<file path="config.mk">
export PLATFORM = ihp-sg13g2
export DESIGN_NAME = aes_byte_sequencer
export DESIGN_NICKNAME = d
export VERILOG_FILES = /design/src/rtl/aes_byte_sequencer.sv
export SDC_FILE = /design/constraint.sdc
export NUM_CORES = 1
export LEC_CHECK = 0
export BUFFER_PORTS_ARGS = -buffer_cell sg13g2_buf_2
export CORE_ASPECT_RATIO = 0.7
export CORE_UTILIZATION = 55
export DETAILED_ROUTE_END_ITERATION = 8
export GPL_ROUTABILITY_DRIVEN = 0
export HOLD_SLACK_MARGIN = 0.02
export PLACE_DENSITY = 0.8
export SYNTH_ARGS = -nofsm -noshare
export SYNTH_HDL_FRONTEND = slang
export SYNTH_SLANG_ARGS = --single-unit
</file>
<file path="constraint.sdc">
create_clock -name clk -period 2.42 [get_ports clk]
set_input_delay 0.363 -clock clk [delete_from_list [all_inputs] [get_ports clk]]
set_output_delay 0.363 -clock clk [all_outputs]
set_load 0.02 [all_outputs]
</file>
<file path="src/rtl/aes_byte_sequencer.sv">
// Byte-serial bridge between the 128-bit register controller and the 8-bit AES core:
// streams key/plaintext into the core, then reassembles the 16 result bytes.
module aes_byte_sequencer #(
  parameter int TIMEOUT_CYCLES = 1024,
  parameter int NBYTES         = 16
) (
  input  logic         clk,
  input  logic         rst_n,
  input  logic         aes_start,
  input  logic [127:0] key_block,
  input  logic [127:0] pt_block,
  output logic [127:0] ct_block,
  output logic         aes_busy,
  output logic         aes_done,
  output logic         aes_err,
  output logic         core_ld,
  output logic [7:0]   core_key_byte,
  output logic [7:0]   core_pt_byte,
  input  logic         core_done,
  input  logic         core_dvld,
  input  logic [7:0]   core_dout
);

  localparam int             TW      = (TIMEOUT_CYCLES > 0) ? $clog2(TIMEOUT_CYCLES + 1) : 1;
  localparam logic [3:0]     LAST    = 4'(NBYTES - 1);
  localparam logic [TW-1:0]  TO_LAST = (TIMEOUT_CYCLES > 0) ? TW'(TIMEOUT_CYCLES - 1) : '0;

  typedef enum logic [2:0] {
    IDLE    = 3'd0,
    LOAD    = 3'd1,
    WAIT    = 3'd2,
    COLLECT = 3'd3,
    DONE    = 3'd4
  } state_e;

  state_e          state_q;
  logic [3:0]      cnt_q;
  logic [TW-1:0]   to_cnt_q;
  // Byte 0 leaves straight from the input bus; only bytes 1..15 need holding.
  logic [119:0]    key_sh_q;
  logic [119:0]    pt_sh_q;
  logic [119:0]    asm_q;
  logic [127:0]    ct_q;
  logic            busy_q;
  logic            done_q;
  logic            err_q;
  logic            ld_q;
  logic [7:0]      kb_q;
  logic [7:0]      pb_q;

  always_ff @(posedge clk or negedge rst_n) begin
    if (!rst_n) begin
      state_q  <= IDLE;
      cnt_q    <= '0;
      to_cnt_q <= '0;
      key_sh_q <= '0;
      pt_sh_q  <= '0;
      asm_q    <= '0;
      ct_q     <= '0;
      busy_q   <= 1'b0;
      done_q   <= 1'b0;
      err_q    <= 1'b0;
      ld_q     <= 1'b0;
      kb_q     <= '0;
      pb_q     <= '0;
    end else begin
      done_q <= 1'b0;
      err_q  <= 1'b0;
      case (state_q)
        IDLE, DONE: begin
          if (aes_start) begin
            state_q  <= LOAD;
            busy_q   <= 1'b1;
            ld_q     <= 1'b1;
            cnt_q    <= '0;
            kb_q     <= key_block[127:120];
            pb_q     <= pt_block[127:120];
            key_sh_q <= key_block[119:0];
            pt_sh_q  <= pt_block[119:0];
          end else begin
            state_q <= IDLE;
          end
        end
        LOAD: begin
          if (cnt_q == LAST) begin
            state_q  <= WAIT;
            ld_q     <= 1'b0;
            to_cnt_q <= '0;
          end else begin
            cnt_q    <= cnt_q + 4'd1;
            kb_q     <= key_sh_q[119:112];
            pb_q     <= pt_sh_q[119:112];
            key_sh_q <= {key_sh_q[111:0], 8'h00};
            pt_sh_q  <= {pt_sh_q[111:0], 8'h00};
          end
        end
        WAIT: begin
          if (core_done) begin
            state_q <= COLLECT;
            cnt_q   <= '0;
          end else if ((TIMEOUT_CYCLES > 0) && (to_cnt_q == TO_LAST)) begin
            state_q <= IDLE;
            busy_q  <= 1'b0;
            err_q   <= 1'b1;
          end else begin
            to_cnt_q <= to_cnt_q + TW'(1);
          end
        end
        COLLECT: begin
          if (core_dvld) begin
            asm_q <= {asm_q[111:0], core_dout};
            if (cnt_q == LAST) begin
              ct_q    <= {asm_q, core_dout};
              state_q <= DONE;
              busy_q  <= 1'b0;
              done_q  <= 1'b1;
            end else begin
              cnt_q <= cnt_q + 4'd1;
            end
          end
        end
        default: state_q <= IDLE;
      endcase
    end
  end

  assign ct_block      = ct_q;
  assign aes_busy      = busy_q;
  assign aes_done      = done_q;
  assign aes_err       = err_q;
  assign core_ld       = ld_q;
  assign core_key_byte = kb_q;
  assign core_pt_byte  = pb_q;

endmodule

</file>
==> flow_metrics.env, run 1 <==
export IMPL_status="finished, violations left"
export IMPL_failed_checks="max-fanout violations"
export IMPL_first_iter_violations=662
export IMPL_min_from="core_dout[2]"
export IMPL_power_uw=37600
export IMPL_post_route_period_util_pct=79.0
export IMPL_cts_tree="done"
export IMPL_crit_chain="nand2b_2 > buf_1 > nor2_1 > buf_8 > buf_4 > buf_1 > mux2_1"
export IMPL_setup_violations_final=0
export IMPL_clock_path_buffers=3
export IMPL_routed_wl_um=79600
export IMPL_ys_warn_count=1
export IMPL_cts_made_buffers=83
export IMPL_nets=2413
export IMPL_wl_metal2_um=45500
export IMPL_worst_pin_slew_ps=635
export IMPL_syn_inst=1521
export IMPL_max_clock_freq_mhz=523
export IMPL_cts_setup_buffers=0
export IMPL_cts_max_level=4
export IMPL_avgRoutedWirePerCell_um=36.9
export IMPL_path_delay_family="buffers and inverters"
export IMPL_grt_pass1_vias=15566
export IMPL_fin_setup_tns_ps=0
export IMPL_setup_worst_path_start_class="register"
export IMPL_netlist_area_um2=43200
export IMPL_pin_count=417
export IMPL_cts_resized=0
export IMPL_critPathArrivalTime_ps=2110
export IMPL_ys_seq_area_share_pct=59.6
export IMPL_detail_route_antenna_nets=0
export IMPL_dp_cells=2059
export IMPL_avgViaCountPerCell=6.35
export IMPL_clock_skew_final_ps=5.79
export IMPL_numClockSinks=526
export IMPL_grt_pass1_wl_um=120000
export IMPL_cp_slowest_cell="nor2_1"
export IMPL_hold_viol=0
export IMPL_nFillCells=3225
export IMPL_diodes=0
export IMPL_core_um2=77100
export IMPL_min_to="asm_q[2]"
export IMPL_vdd_ir_drop_max_mv=5.35
export IMPL_hp_class="input port to register"
export IMPL_drc_errors=0
export IMPL_syn2layout_area_growth_pct=17.1
export IMPL_critPathBufInv=4
export IMPL_yosys_register_bits=526
export IMPL_fp_dieH_um=269
export IMPL_cts_clk_slew_worst_paths_ps=20
export IMPL_path_class="register to register"
export IMPL_overflow=0
export IMPL_ys_types=32
export IMPL_dieWidth_um=370
export IMPL_required_ps=2610
export IMPL_dr_wl_metal3_um=33300
export IMPL_synth_nets=1790
export IMPL_end_kind="register"
export IMPL_p_leak_uw=2.13
export IMPL_p_per_area_nw_per_um2=742
export IMPL_maxSlewViolCount=0
export IMPL_min_period_ps=1910
export IMPL_initial_core_util_pct=56.0
export IMPL_routed_wl_metal4_um=792
export IMPL_whs_path_depth=2
export IMPL_io_buffers=416
export IMPL_hpwl_um=63100
export IMPL_slew_headroom_pct=74.7
export IMPL_r2r_end="asm_q[45]"
export IMPL_clk_latency_ps=320
export IMPL_drive_gt1_share_pct=26.2
export IMPL_reg2reg_from="state_q[0]"
export IMPL_antenna_found_initial=0
export IMPL_synth_top_flop_cell="dfrbpq_1"
export IMPL_num_rows=61
export IMPL_maxCapViolCount=0
export IMPL_stdcell_count=2157
export IMPL_finish_utilization_pct=65.6
export IMPL_cp_common_cell="buf_1"
export IMPL_rsz0062_at_grt="false"
export IMPL_die_area_um2=99700
export IMPL_dp_slack_ps=472
export IMPL_crit_fanout=8
export IMPL_hold_buffers=0
export IMPL_cts_root_buf="buf_16"
export IMPL_drv_fanout=1
export IMPL_first_pass_iters=4
export IMPL_r2r_slack_ps=510
export IMPL_vias=13706
export IMPL_setup_ws_ps=508
export IMPL_grt_max_degree=17
export IMPL_n_tap_cell=0
export IMPL_r2r_cells=7
export IMPL_avgSynthCellArea_um2=28.4
export IMPL_slowest_delay_ps=520
export IMPL_grt_total_usage_pct=10.2
[synth_stat cells (all sizes together) (3+ instances only)]
cell type,instances,area (um2)
a21o,20,254
a21oi,19,178
a22oi,5,54.2
and2,22,200
and3,3,38.1
buf,114,2740
dfrbpq,526,25800
inv,14,76.2
mux2,731,13300
nand2,8,61.7
nand2b,3,32.7
nand3,7,63.5
nand4,6,65.3
nor2,16,120
nor3,8,87.1
nor4,3,32.7
o21ai,9,81.6
[per-layer routing]
layer | up-vias | global-route usage [%] | share of wire, %
Metal4 | 0 | 0.00425 | 0.99
Metal1 | 7121 | - | -
Metal5 | - | 0 | 0
Metal3 | 124 | 15.8 | 42
Metal2 | 6461 | 26.2 | 57
[layout make-up]
class,instances,area [um2],area share (%)
Clock inverter,1,7.26,0.0143
Multi-Input combinational cell,867,14600,28.9
Inverter,14,76.2,0.151
Sequential cell,526,25800,50.9
Clock buffer,97,4400,8.69
Timing Repair Buffer,652,5740,11.3
[stage by stage]
| stage | hold WS, ps | cell area [um2] |
|---|---|---|
| 2_1_floorplan | 256 | 43200 |
| 3_3_place_gp | 269 | 46200 |
| 3_5_place_dp | 280 | 46200 |
| 4_1_cts | 182 | 50600 |
| 5_1_grt | 172 | 50600 |
| 6_report | 244 | 50600 |
[kinds of logic (layout without fill, tap and decap cells)]
kind of cell / Yosys count / count (layout) / share of synthesized area [%]
simple gates: 82 / 82 / 1.78
buf+inv: 128 / 764 / 6.52
compound gates: 54 / 54 / 1.35
flops: 526 / 526 / 59.6
mux: 731 / 731 / 30.7
[worst reg2reg max path, delay by kind of cell (launching register included)]
kind / cells / stage delay [ps]
simple gates: 2 / 620
buf+inv: 4 / 700
mux: 1 / 220
flops: 1 / 270
[layout by cell type, fill, tap and decap left out, types with 3 or more instances in the layout]
cell	instances
buf_4	7
nand3_1	7
a21o_1	20
buf_16	97
nand2_1	7
and2_1	22
mux2_1	731
a21oi_1	18
nor2_1	15
inv_1	14
buf_8	9
dfrbpq_1	526
nor3_1	6
o21ai_1	9
nor4_1	3
buf_2	445
nand4_1	6
a22oi_1	5
buf_1	191
and3_1	3
[worst max path at each step]
stage / start / end / slack, ps / cells past startpoint
2_1_floorplan: state_q[2] / core_key_byte[0] / 1270 / 10
3_3_place_gp: cnt_q[0] / core_key_byte[6] / 620 / 6
3_5_place_dp: core_dvld / asm_q[45] / 470 / 7
4_1_cts: state_q[0] / asm_q[45] / 500 / 7
5_1_grt: cnt_q[0] / pt_sh_q[111] / 380 / 6
6_report: state_q[0] / asm_q[45] / 510 / 7
[state kept, by name (all words and copies together), names as in the netlist]
register / cells
aes_busy: 1
to_cnt_q: 11
asm_q: 120
key_sh_q: 120
aes_err: 1
pt_sh_q: 120
core_pt_byte: 8
aes_done: 1
ct_block: 128
cnt_q: 4
core_ld: 1
core_key_byte: 8
state_q: 3
[report_power, final]
| part | internal [uW] | total [uW] | switching (uW) |
|---|---|---|---|
| Sequential | 17400 | 19100 | 1700 |
| Combinational | 6240 | 10000 | 3770 |
| Clock | 5810 | 8460 | 2650 |
No activity file was read; power rests on OpenSTA's default activity.
==> run 2: changes to the inputs <==
ABC_AREA = 1   (was not set)
CORE_UTILIZATION = 51   (was 55)
PLACE_DENSITY = 0.79   (was 0.8)
clock period = 1.7 ns   (was 2.42 ns; I/O delays follow)
==> flow_metrics.env, run 2 <==
export IMPL_p_comb_share_pct=27.4
export IMPL_maxCapViolCount=0
export IMPL_core_um2=81400
export IMPL_grt_total_usage_pct=11.6
export IMPL_dp_slack_ps=48.8
export IMPL_vdd_ir_drop_max_mv=21.1
export IMPL_first_pass_iters=5
export IMPL_cts_clk_slew_worst_paths_ps=30
export IMPL_diodes=0
export IMPL_worst_hold_slack_ps=117
export IMPL_hpwl_um=74600
export IMPL_yosys_top_cells_area="dfrbpq_1, o21ai_1, nand2_1"
export IMPL_worst_pin_slew_ps=246
export IMPL_maxSlewViolCount=0
export IMPL_mostFrequentLayoutCells="o21ai_1, dfrbpq_1, buf_2, nand2_1, buf_1"
export IMPL_path_class="register to register"
export IMPL_critPathArrivalTime_ps=1800
export IMPL_hold_buffers=0
export IMPL_required_ps=1890
export IMPL_slew_headroom_pct=90.2
export IMPL_die_area_um2=104000
export IMPL_wl_metal2_um=52700
export IMPL_min_period_ps=1610
export IMPL_cts_made_buffers=83
export IMPL_yosysMostFrequentCell="o21ai_1"
export IMPL_avgRoutedWirePerCell_um=29.8
export IMPL_avgViaCountPerCell=6.22
export IMPL_syn_inst=2476
export IMPL_yosys_top_cells_count="o21ai_1, dfrbpq_1, nand2_1"
export IMPL_finish_utilization_pct=63.7
export IMPL_routed_wl_um=95800
export IMPL_dieWidth_um=377
export IMPL_failed_checks="max-fanout violations"
export IMPL_clkPwrFrac_pct=22.8
export IMPL_hold_viol=0
export IMPL_path_delay_family="buffers and inverters"
export IMPL_cp_slowest_cell="buf_1"
export IMPL_detail_route_antenna_nets=0
export IMPL_initial_core_util_pct=51.4
export IMPL_ys_warn_count=1
export IMPL_crit_chain="inv_1 > nor2_2 > inv_1 > nor2_2 > buf_8 > buf_1 > buf_1 > buf_1 > nand2b_1 > o21ai_1 > o21ai_1"
export IMPL_synth_nets=2745
export IMPL_drive_gt1_share_pct=19.3
export IMPL_p_sw_uw=14800
export IMPL_critPathBufInv=6
export IMPL_numClockSinks=526
export IMPL_first_iter_violations=1327
export IMPL_p_leak_uw=2.25
export IMPL_clock_path_buffers=3
export IMPL_fp_dieH_um=275
export IMPL_num_rows=63
export IMPL_top_layer="Metal5"
export IMPL_setup_ws_ps=94.3
export IMPL_antenna_found_initial=0
export IMPL_vias=20017
export IMPL_io_buffers=416
export IMPL_dr_wl_metal3_um=38700
export IMPL_synth_top_flop_cell="dfrbpq_1"
export IMPL_cp_common_cell="buf_1"
export IMPL_p_per_area_nw_per_um2=1030
export IMPL_status="finished, violations left"
export IMPL_syn2layout_area_growth_pct=23.9
export IMPL_clk_latency_ps=320
export IMPL_crit_fanout=8
export IMPL_power_internal_uw=38600
export IMPL_p_seq_share_pct=49.9
export IMPL_post_route_period_util_pct=94.5
export IMPL_nets=3474
export IMPL_cts_max_level=4
export IMPL_netlist_area_um2=41900
export IMPL_cts_tree="done"
export IMPL_routed_wl_metal4_um=4410
export IMPL_setup_violations_final=0
export IMPL_pin_count=417
export IMPL_slowest_delay_ps=200
export IMPL_grt_pass1_vias=19997
export IMPL_hp_class="input port to register"
export IMPL_synth_top_area_share_pct=61.6
export IMPL_drc_errors=0
export IMPL_max_clock_freq_mhz=623
export IMPL_largest_reg_flops=128
export IMPL_p_sw_share_pct=27.8
export IMPL_yosys_register_bits=526
export IMPL_grt_max_degree=17
export IMPL_avgSynthCellArea_um2=16.9
export IMPL_n_tap_cell=0
export IMPL_overflow=0
export IMPL_stdcell_count=3218
export IMPL_ys_types=23
export IMPL_cts_root_buf="buf_16"
export IMPL_ys_seq_area_share_pct=61.6
export IMPL_dp_cells=3116
export IMPL_clock_skew_final_ps=8.77
export IMPL_final_common_cell="o21ai_1"
export IMPL_end_kind="register"
export IMPL_setup_worst_path_start_class="register"
export IMPL_grt_pass1_wl_um=144000
export IMPL_synth_largest_area_cell="dfrbpq_1"
export IMPL_drv_fanout=1
run 2: worst min-delay path: cells and delay by family:
| kind | cells | cell delay (ps) |
|---|---|---|
| compound gates | 1 | 60 |
| buf+inv | 2 | 90 |
run 2: layout make-up:
cell class,instances,area [um2]
multi-input cells,1591,13600
flip-flops and latches,526,25800
clock buffers,97,4400
repair buffers,817,7110
fillers,3851,29500
clock inverters,1,7.26
inverters,186,1010
run 2: worst paths after layout:
path / start / end / slack (ps) / cells past startpoint
worst max-delay path: state_q[0] / pt_sh_q[57] / 90 / 11
worst min-delay path: pt_block[2] / pt_sh_q[2] / 120 / 3
worst max register to register: state_q[0] / pt_sh_q[57] / 90 / 11
worst min register to register: asm_q[31] / asm_q[39] / 280 / 2
max in group asynchronous: rst_n / asm_q[2] / 780 / 4
min in group asynchronous: rst_n / asm_q[54] / 240 / 1
run 2: per-stage QoR:
stage	total power, uW	area (um2)	setup TNS, ps
floorplan	35300	41900	0
global placement	40200	47400	0
detailed placement	40900	47400	0
CTS	53300	51800	0
global route	55900	51900	-75.7
finish	53500	51900	0
run 2: cell families after synthesis:
kind of cell | after synthesis | share of synthesized area (%)
compound gates | 747 | 16.2
buf+inv | 359 | 6.03
flops | 526 | 61.6
mux | 8 | 0.347
simple gates | 836 | 15.9
run 2: per-layer routing:
metal   GRT usage (%)  vias to the layer above
Metal4          0.396                        2
Metal3           16.9                      602
Metal5              0                        -
Metal2           30.6                     9449
Metal1              -                     9964
run 2: power groups by stage:
stage               sequential, uW  clock, uW  combinational, uW
global placement             26600          0              13600
finish                       26700      12200              14600
floorplan                    27000          0               8370
detailed placement           26700          0              14200
global route                 27000      12700              16200
CTS                          26700      12200              14500
run 2: what timing repair did:
action | CTS | global route
setup endpoints to repair | 0 | 198
setup buffers | 0 | 4
resized for setup | 0 | 23
